$ cat src/rtl/rr_stream_multiplexer.sv
// -----------------------------------------------------------------------------
// rr_stream_multiplexer
//
// Merges N_STREAMS valid/ready input streams into one registered output
// stream using round-robin arbitration. Each output beat is tagged with the
// index of the stream it came from, so a downstream demultiplexer can route
// responses back to the requester. With LOCK_ON_LAST=1 a multi-beat packet
// keeps the grant until its i_last beat is accepted, so packets from
// different sources are never interleaved.
//
// Ports:
//   clk       rising-edge clock
//   rst_n     asynchronous active-low reset
//   i_data    payload per input stream
//   i_valid   valid per input stream
//   i_last    end-of-packet marker per input stream
//   i_ready   ready per input stream (combinational; only the grantee is high)
//   o_data    merged payload (registered)
//   o_valid   merged valid (registered)
//   o_last    last flag of the forwarded beat (registered)
//   o_stream  source index of the current output beat (registered)
//   o_ready   downstream ready
// -----------------------------------------------------------------------------
module rr_stream_multiplexer #(
    parameter int  N_STREAMS    = 2,
    parameter type DATA_TYPE    = logic [63:0],
    parameter bit  LOCK_ON_LAST = 1'b1,
    localparam int N_BITS       = (N_STREAMS > 32'sd1) ? $clog2(N_STREAMS) : 32'sd1
) (
    input  logic                 clk,
    input  logic                 rst_n,
    input  DATA_TYPE             i_data [N_STREAMS],
    input  logic [N_STREAMS-1:0] i_valid,
    input  logic [N_STREAMS-1:0] i_last,
    output logic [N_STREAMS-1:0] i_ready,
    output DATA_TYPE             o_data,
    output logic                 o_valid,
    output logic                 o_last,
    output logic [N_BITS-1:0]    o_stream,
    input  logic                 o_ready
);

    typedef enum logic [0:0] {
        ARB    = 1'b0,
        LOCKED = 1'b1
    } state_t;

    state_t            state_r;
    state_t            state_s;
    logic [N_BITS-1:0] rr_ptr_r;
    logic [N_BITS-1:0] rr_ptr_s;
    logic [N_BITS-1:0] lock_idx_r;
    logic [N_BITS-1:0] lock_idx_s;
    logic [N_BITS-1:0] grant_s;
    logic              grant_vld_s;
    logic              load_s;
    logic              accept_s;
    int                cand_s;

    // The output register can take a new beat when it is empty or being drained.
    assign load_s   = !o_valid | o_ready;
    assign accept_s = load_s & grant_vld_s;

    // Grant selection: locked stream, or first valid stream at or after rr_ptr.
    always_comb begin
        grant_s     = lock_idx_r;
        grant_vld_s = 1'b0;
        cand_s      = 32'sd0;
        case (state_r)
            LOCKED: begin
                grant_s     = lock_idx_r;
                grant_vld_s = i_valid[lock_idx_r];
            end
            ARB: begin
                // Walk offsets from farthest to nearest so the nearest valid
                // stream (in wrap-around order) is the one left standing.
                for (int i = N_STREAMS - 32'sd1; i >= 32'sd0; i--) begin
                    cand_s      = int'(rr_ptr_r) + i;
                    cand_s      = (cand_s >= N_STREAMS) ? (cand_s - N_STREAMS) : cand_s;
                    grant_s     = i_valid[cand_s] ? N_BITS'(cand_s) : grant_s;
                    grant_vld_s = i_valid[cand_s] | grant_vld_s;
                end
            end
            default: begin
                grant_s     = lock_idx_r;
                grant_vld_s = 1'b0;
            end
        endcase
    end

    // Ready goes only to the grantee, and is forced low while reset is held.
    always_comb begin
        i_ready          = {N_STREAMS{1'b0}};
        i_ready[grant_s] = rst_n & load_s & grant_vld_s;
    end

    // Next arbitration state: lock on a non-last beat, otherwise advance rr_ptr.
    always_comb begin
        state_s    = state_r;
        rr_ptr_s   = rr_ptr_r;
        lock_idx_s = lock_idx_r;
        if (accept_s) begin
            if ((LOCK_ON_LAST == 1'b1) && !i_last[grant_s]) begin
                state_s    = LOCKED;
                lock_idx_s = grant_s;
            end else begin
                state_s  = ARB;
                rr_ptr_s = (grant_s == N_BITS'(N_STREAMS - 32'sd1)) ? {N_BITS{1'b0}}
                                                                   : grant_s + N_BITS'(32'd1);
            end
        end else begin
            state_s = state_r;
        end
    end

    // Arbitration state registers.
    always_ff @(posedge clk or negedge rst_n) begin
        if (!rst_n) begin
            state_r    <= ARB;
            rr_ptr_r   <= {N_BITS{1'b0}};
            lock_idx_r <= {N_BITS{1'b0}};
        end else begin
            state_r    <= state_s;
            rr_ptr_r   <= rr_ptr_s;
            lock_idx_r <= lock_idx_s;
        end
    end

    // Output register: load the granted beat, or empty out when nothing is accepted.
    always_ff @(posedge clk or negedge rst_n) begin
        if (!rst_n) begin
            o_data   <= DATA_TYPE'('0);
            o_valid  <= 1'b0;
            o_last   <= 1'b0;
            o_stream <= {N_BITS{1'b0}};
        end else if (load_s) begin
            if (accept_s) begin
                o_data   <= i_data[grant_s];
                o_valid  <= 1'b1;
                o_last   <= i_last[grant_s];
                o_stream <= grant_s;
            end else begin
                // Payload, last and tag keep their last values while empty.
                o_valid <= 1'b0;
            end
        end else begin
            o_valid <= o_valid;
        end
    end

endmodule

$ cat config.mk
export PLATFORM = ihp-sg13g2
export DESIGN_NAME = rr_stream_multiplexer
export DESIGN_NICKNAME = d
export VERILOG_FILES = /design/src/rtl/rr_stream_multiplexer.sv
export SDC_FILE = /design/constraint.sdc
export NUM_CORES = 1
export LEC_CHECK = 0
export ABC_CLOCK_PERIOD_IN_PS = 1600
export BUFFER_PORTS_ARGS = -buffer_cell sg13g2_buf_2
export CAP_MARGIN = 20
export CORE_MARGIN = 20
export CORE_UTILIZATION = 47
export DETAILED_ROUTE_END_ITERATION = 7
export PLACE_DENSITY = 0.82
export SLEW_MARGIN = 20
export SYNTH_ARGS = -nofsm -noshare
export SYNTH_HDL_FRONTEND = slang
export SYNTH_SLANG_ARGS = --single-unit
$ cat constraint.sdc
create_clock -name clk -period 1.6 [get_ports clk]
set_clock_uncertainty 0.15 [all_clocks]
set_input_delay 0.16 -clock clk [delete_from_list [all_inputs] [get_ports clk]]
set_output_delay 0.16 -clock clk [all_outputs]
set_load 0.02 [all_outputs]
==> results.cfg, run 1 <==
[yosys]
syn-num-nets = 381
synthCells = 246
synth_area_per_cell_um2 = 25.68
synth_warnings = 1
synth_area_leaders = dfrbpq_1 (54%), mux2_1 (38%), buf_16 (1.4%), buf_4 (1.4%), buf_2 (1.0%)
synth_xor_area_frac = 0
synth.area.mux_share = 0.3762
synth_cell_types = 20
synth_seq_cells = 70
synthSimpleGateAreaFrac = 0.02499
synth_comb_area_leader = multiplexers
synth_compound_area_frac = 0.01406
ys_seq_area_frac = 0.5428
netlist_area_mm2 = 0.006318
synth_top_cell_by_area = dfrbpq_1
synth.top_cell.area_share = 0.5428

[cells_and_area]
final_nets = 757
nFillCells = 328
stdcell_count = 630
synthToLayoutAreaGrowth_pct = 72.49
drive_gt1_frac = 0.3857
final_area_mm2 = 0.01090
diodes = 0

[drt]
wl_metal3_um = 8626
wl_per_cell_um = 34.71
wl_metal2_um = 12250
drtAntennaViolNets = 0
route.vias.total = 3601
drtIter0Drc = 245
wl_metal4_um = 982
viasPerCell = 5.716
drc_errors = 0
wl_um = 21870
dr.pass1.iters = 4

[worst_hold_path]
hold_path.startpoint = i_data[99]
hold_path.class = primary input to register

[global_routing]
grt.total_usage = 0.1062
grt_pass1_wl_um = 27760
grt_pass1_vias = 3482
grt_antenna_before_repair = 0
overflow = 0
grt_max_degree = 17

[clock_tree]
cts_root_buf = buf_4
cts_inserted_buffers = 17
path_clk_slew_ns = 0.03
cts_buffer_depth = 2
clk_latency_ns = 0.33
cts_tree = done
clock-sinks = 70
cts_max_level = 4

[timing]
slew_headroom = 0.9024
clock.fmax_mhz = 620.7
finalSetupViolCount = 1
fanout_violations = 1
setup_tns_ns = -0.01116
hold_viol = 1
tightest_slew_ns = 0.2448
period_share = 1.007
worst_slack_ns = -0.01116
finalMaxSlewViolations = 0
holdWs_ns = -0.003861
period_minus_slack_ns = 1.611

[floorplan]
die_h_um = 155.9
die_area_mm2 = 0.02432
placement_rows = 29
start_util = 0.4982
design.portCount = 204
die_x_um = 155.9
core_mm2 = 0.01268
nWellTaps = 0

[pwr]
p_per_area_mw_per_mm2 = 810.6
ir_drop_v = 0.01218
p_leak_nw = 253.9

[placed_design]
place_congestion = 0.5773
dp.cells = 468
post-dp-hpwl_um = 12760
dpl_cell_area_mm2 = 0.008226
portBuffers = 203

[run]
max_cap_viol_count = 0

[status]
violations = negative hold slack, max-fanout violations, negative setup slack
status = complete, but fails checks

[worst_setup_path]
endpoint_kind = register
worstSetupPathType = register to register
crit_start = rr_ptr_r
crit_required_ns = 1.66
cp-start-kind = register
crit_fanout = 8
arrival_ns = 1.67
r2r_start = rr_ptr_r
cells in the mapped netlist:
cell type,instances
buf_4,6
nand3b_1,1
a22oi_1,2
nor2b_1,1
a21o_1,1
and2_1,2
inv_1,3
buf_2,7
mux2_1,131
dfrbpq_1,70
o21ai_1,2
buf_16,2
nand3_1,2
nor2_1,2
nand2b_1,3
nand2_1,3
nand4_1,1
and3_1,2
buf_1,1
a21oi_1,4
cell families (layout without fill, tap and decap cells):
kind of cell	count (synthesis)	count (layout)
muxes	131	131
DFF	70	70
buffers and inverters	19	403
and+or+nand+nor	17	17
AOI/OAI and AO/OA	9	9
power by group:
group | internal (mW) | total [mW] | switching [mW]
Clock | 0.771 | 1.27 | 0.500
Sequential | 3.57 | 3.90 | 0.333
Combinational | 2.01 | 3.66 | 1.65
worst max-delay path, cell delays in order (launching register included):
cell and delay [ns]:
dfrbpq_1 0.20, nand2_1 0.09, a22oi_1 0.19, buf_4 0.18, buf_1 0.13, buf_1 0.21, mux2_1 0.22, mux2_1 0.13
repair_timing:
| item | in CTS | in global routing |
|---|---|---|
| pin swaps | 1 | 1 |
| endpoints found under the setup margin | 2 | 5 |
| hold buffers | 101 | 32 |
| resized for setup | 3 | 7 |
| endpoints found under the hold margin | 70 | 32 |
| setup buffers | 1 | 2 |
state kept, by name (all words and copies together), names as in the netlist:
name        count
rr_ptr_r        1
o_stream        1
state_r         1
lock_idx_r      1
o_data         64
o_valid         1
o_last          1
per-stage QoR:
step	setup slack (ns)	hold slack (ns)	total power, mW	util
global route	-0.1087	-0.02216	9.173	0.8594
global placement	0.1804	0.1367	7.025	0.6487
finish	-0.01116	-0.003861	8.833	0.8594
floorplan	0.3590	0.1070	5.986	-
CTS	0.01681	-0.03445	8.568	0.8150
detailed placement	0.1581	0.1360	7.095	0.6487
layer usage:
metal / share of wire / up-vias / track usage
Metal1: - / 1712 / -
Metal4: 0.045 / 4 / 0.004183
Metal3: 0.39 / 126 / 0.1448
Metal5: 0.00064 / - / 0
Metal2: 0.56 / 1759 / 0.2951
cells in the final DEF, fill, tap and decap left out, types with 2 or more instances in the layout:
cell           count
a21oi_1            4
a22oi_1            2
and3_1             2
buf_1             18
buf_2            217
buf_4              3
buf_8             19
dfrbpq_1          69
dlygate4sd3_1    133
inv_1             13
mux2_1           131
nand2_1            3
nand2b_1           2
nand3_1            2
nor2_1             2
o21ai_1            2
worst paths after layout:
check	end	slack, ns	cells past startpoint
setup / recovery	o_data[12]	-0.01	7
hold / removal	o_data[35]	-0.004	3
setup reg to reg	o_data[12]	-0.01	7
hold reg to reg	o_data[37]	0.17	1
max in group asynchronous	o_data[57]	0.50	4
min in group asynchronous	o_data[15]	0.30	2
layout make-up:
class                           count  area [um2]  share of cell area
Clock inverter                     10       54.43            0.004995
Sequential cell                    70        3431              0.3149
Multi-Input combinational cell    157        2633              0.2416
Inverter                            3       16.33            0.001498
Timing Repair Buffer              373        4371              0.4011
Clock buffer                       17       391.9             0.03596
(Power assumes the default switching activity.)
==> run 2: changes to the inputs <==
Settings changed: ABC_CLOCK_PERIOD_IN_PS 1600 to 1700, CAP_MARGIN 20 to unset, PLACE_DENSITY 0.82 to 0.89.
Clock period 1.6 ns to 1.7 ns, I/O delays scaled along.
==> results.cfg, run 2 (synthesis gave the netlist of run 1 again) <==
[cells_and_area]
top_register = o_data
synthToLayoutAreaGrowth_pct = 72.17
diodes = 0
layout_common_cells = buf_2 (211), dlygate4sd3_1 (134), mux2_1 (131)
largest_reg_flops = 64
stdcell_count = 630
final_nets = 757
drive_gt1_frac = 0.3730
mostFrequentLayoutCell = buf_2

[pwr]
p_per_area_mw_per_mm2 = 755.9
ir_drop_v = 0.01210
p_leak_nw = 251.9
finalPower_mw = 8.222

[worst_setup_path]
cpLargestDelayFamily = buffers and inverters
crit_cells = 8
cpPeakStageDelay_ns = 0.39
crit_path_cell_trace = dlygate4sd3_1 > buf_2 > nor2b_1 > a22oi_1 > buf_4 > mux2_1 > dlygate4sd3_1 > mux2_1
worstSetupPathType = primary input to register
ff2ff_setup_slack_ns = 0.10
crit_fanout = 7
cp-start-kind = primary input
crit_required_ns = 1.76
crit_slowest_cell = dlygate4sd3_1
endpoint_kind = register
arrival_ns = 1.75
ff2ff_path_depth = 6
crit_buf_inv = 4

[clock_tree]
cts_root_buf = buf_4
cts_inserted_buffers = 17
path_clk_slew_ns = 0.03
cts_buffer_depth = 2
cts_max_level = 4
cts_tree = done
clk_latency_ns = 0.33
clock-sinks = 70

[timing]
worst_slack_ns = 0.01105
tightest_slew_ns = 0.2634
clock.fmax_mhz = 592.1
slew_headroom = 0.8950
finalMaxSlewViolations = 0
period_share = 0.9935
fanout_violations = 1
setup_tns_ns = 0
period_minus_slack_ns = 1.689
hold_viol = 0
finalSetupViolCount = 0

[drt]
drtIter0Drc = 230
drtAntennaViolNets = 0
wl_um = 21140
drc_errors = 0
dr.pass1.iters = 4
viasPerCell = 5.637
wl_per_cell_um = 33.55
route.vias.total = 3551

[global_routing]
grt_antenna_before_repair = 0
grt_max_degree = 17
grt_pass1_vias = 3395
overflow = 0
grt_pass1_wl_um = 26880
grt.total_usage = 0.1036

[worst_hold_path]
whs_path_depth = 4
hold_path.class = primary input to register

[run]
max_cap_viol_count = 0

[floorplan]
die_h_um = 155.9
core_mm2 = 0.01268
die_area_mm2 = 0.02432
design.portCount = 204
nWellTaps = 0
die_x_um = 155.9
placement_rows = 29
start_util = 0.4982

[status]
status = complete, but fails checks
violations = max-fanout violations

[placed_design]
post-dp-hpwl_um = 12700
place_congestion = 0.5748
pre_cts_ws_ns = 0.2183
dp.cells = 467
portBuffers = 203
-- run 2: changes by cell type in the layout (fill, tap and decap cells not counted), moves of 2 or more --
cell,previous run,this run
buf_1,18,22
buf_4,3,6
buf_2,217,211
buf_8,19,17
-- run 2: path summary, 6_finish.rpt --
path                              endpoint  startpoint
max in group asynchronous       o_data[16]       rst_n
worst max-delay path            o_data[27]  i_valid[0]
worst min-delay path                o_last   i_last[0]
worst min register to register      o_last      o_last
min in group asynchronous       o_data[61]       rst_n
worst max register to register  o_data[27]     state_r
-- run 2: stage by stage --
stage | hold slack [ns] | util | instance area (um2)
floorplan | 0.1170 | - | 6318
global placement | 0.1290 | 0.6469 | 8203
detailed placement | 0.1311 | 0.6469 | 8203
CTS | -0.02821 | 0.8121 | 10300
global route | 0.01738 | 0.8578 | 10880
finish | 0.01956 | 0.8578 | 10880
-- run 2: report_power, final --
group          internal, mW  switching (mW)
Clock                 0.726           0.462
Combinational          1.89            1.50
Sequential             3.36           0.291
-- run 2: layout make-up --
class	instances	area [um2]
multi-input combinational	157	2627
sequential	70	3429
timing repair buffer	373	4358
clock inverter	10	54.43
inverter	3	16.33
fill	352	1804
clock buffer	17	391.9
-- run 2: metal layers --
layer / wire length [um] / GRT usage
Metal5: 4 / 0
Metal4: 1150 / 0.004943
Metal3: 8178 / 0.1424
Metal2: 11810 / 0.2856
-- run 2: worst reg2reg max path, stage by stage, from the launching register on --
cell	delay (ns)
dfrbpq_1	0.20
nand2b_1	0.09
a22oi_1	0.18
buf_4	0.18
mux2_1	0.17
dlygate4sd3_1	0.39
mux2_1	0.12
-- run 2: repair_timing --
action,4_1_cts,5_1_grt
hold buffers,101,33
setup buffers,0,2
endpoints found under the setup margin,0,2
gates resized for setup,0,5
endpoints found under the hold margin,67,33
==> run 3: changes to the inputs <==
Settings changed: CELL_PAD_IN_SITES_DETAIL_PLACEMENT set to 1, CELL_PAD_IN_SITES_GLOBAL_PLACEMENT set to 2, CORE_UTILIZATION 47 to 31.
==> results.cfg, run 3 (synthesis gave the netlist of run 1 again) <==
[status]
status = complete, but fails checks
violations = max-fanout violations

[worst_setup_path]
crit_buf_inv = 4
crit_slowest_cell = dlygate4sd3_1
endpoint_kind = output port
worstSetupPathType = primary input to output port
arrival_ns = 1.28
cp-start-kind = primary input
cpPeakStageDelay_ns = 0.36
crit_required_ns = 1.38
cpLargestDelayFamily = buffers and inverters
crit_fanout = 7
crit_path_cell_trace = dlygate4sd3_1 > buf_2 > nand2b_2 > and2_2 > and2_2 > buf_8 > and3_1 > buf_2

[cells_and_area]
diodes = 0
mostFrequentLayoutCell = buf_2
synthToLayoutAreaGrowth_pct = 55.97
drive_gt1_frac = 0.4215
largest_reg_flops = 64
top_register = o_data
nFillCells = 1278
layout_common_cells = buf_2 (210), mux2_1 (131), dfrbpq_1 (70)
final_nets = 675
final_util = 0.4942

[drt]
wl_um = 17900
dr.pass1.iters = 4
drtAntennaViolNets = 0
drc_errors = 0
viasPerCell = 5.201
wl_per_cell_um = 32.66
drtIter0Drc = 98
route.vias.total = 2850

[placed_design]
post-dp-hpwl_um = 14150
place_congestion = 0.6162
portBuffers = 203
pre_cts_ws_ns = 0.1830

[timing]
finalMaxSlewViolations = 0
hold_viol = 0
period_minus_slack_ns = 1.601
clock.fmax_mhz = 624.7
fanout_violations = 1
worst_slack_ns = 0.09931
period_share = 0.9416
holdWs_ns = 0.01276
tightest_slew_ns = 0.2439
slew_headroom = 0.9027
finalSetupViolCount = 0

[pwr]
p_leak_nw = 673.5
combPwrFrac = 0.355
p_seq_frac = 0.415
p_int_mw = 6.477
ir_drop_v = 0.01301
p_per_area_mw_per_mm2 = 886.2
clock_power_share = 0.229
switchingPower_mw = 2.255
switching_share = 0.2582

[clock_tree]
cts_inserted_buffers = 17
clk_latency_ns = 0.29
cts_max_level = 4
cts_tree = done
cts_buffer_depth = 2
cts_setup_buffers = 0
clock-sinks = 70
cts_root_buf = buf_8
path_clk_slew_ns = 0.03

[floorplan]
die_h_um = 182.8
placement_rows = 37
start_util = 0.3169
die_area_mm2 = 0.03340
core_mm2 = 0.01994
nWellTaps = 0
die_x_um = 182.8
design.portCount = 204

[worst_hold_path]
hold_path.class = primary input to register

[global_routing]
grt_antenna_before_repair = 0
grt_pass1_vias = 3193
overflow = 0
grt_max_degree = 17
grt_pass1_wl_um = 24790
grt.total_usage = 0.06776

[run]
max_cap_viol_count = 0
[run 3: cell types whose count changed in the layout (fill, tap and decap cells not counted)]
cell           delta
nor2_1            +1
and2_2            +2
nand2b_2          +1
buf_16           +16
buf_4             -6
nor2_2            -1
nand2b_1          -1
and2_1            -2
buf_2             -1
buf_8            -15
buf_1             +7
dlygate4sd3_1    -83
[run 3: metal layers]
layer,GRT usage,up-vias,routed length (um)
Metal3,0.1081,2,7528
Metal5,0,-,0
Metal4,0,0,44
Metal2,0.1700,1307,10320
Metal1,-,1541,-
[run 3: what timing repair did]
action                     in CTS  in global routing
hold buffers                   20                 31
hold endpoints to repair       14                 20
resized for setup               0                  4
setup endpoints to repair       0                  2
[run 3: power by group through the flow]
| stage | Combinational (mW) | Sequential, mW | Clock [mW] |
|---|---|---|---|
| after floorplan | 1.59 | 4.04 | 0 |
| after global placement | 2.98 | 3.63 | 0 |
| after detailed placement | 3.03 | 3.65 | 0 |
| after CTS | 3.08 | 3.64 | 2.04 |
| after global routing | 3.32 | 3.71 | 2.13 |
| final | 3.10 | 3.63 | 2.00 |
[run 3: path summary, 6_finish.rpt]
kind,start,endpoint,slack [ns],cells past startpoint
worst min register to register,o_last,o_last,0.14,2
min in group asynchronous,rst_n,o_data[18],0.09,2
worst min-delay path,i_data[91],o_data[27],0.01,3
worst max register to register,state_r,o_data[22],0.1,6
max in group asynchronous,rst_n,o_data[8],0.95,3
worst max-delay path,o_ready,i_ready[1],0.1,8
[run 3: final cells by class]
type	instances	area (um2)	area share
repair buffers	291	2972	0.3016
clock inverters	10	54.43	0.005524
flip-flops and latches	70	3429	0.3480
clock buffers	17	749.3	0.07604
multi-input cells	157	2633	0.2672
inverters	3	16.33	0.001657
[run 3: stage by stage]
stage / cells / total power [mW] / cell area, um2 / TNS [ns]
finish: 548 / 8.733 / 9854 / 0
global route: 548 / 9.155 / 9854 / -0.004120
CTS: 517 / 8.768 / 9337 / 0
detailed placement: 470 / 6.688 / 8207 / 0
global placement: 470 / 6.612 / 8207 / 0
floorplan: 246 / 5.634 / 6318 / 0
[run 3: worst min-delay path, delay by kind of cell]
kind                   cells  cell delay [ns]
muxes                      2             0.17
buffers and inverters      1             0.05
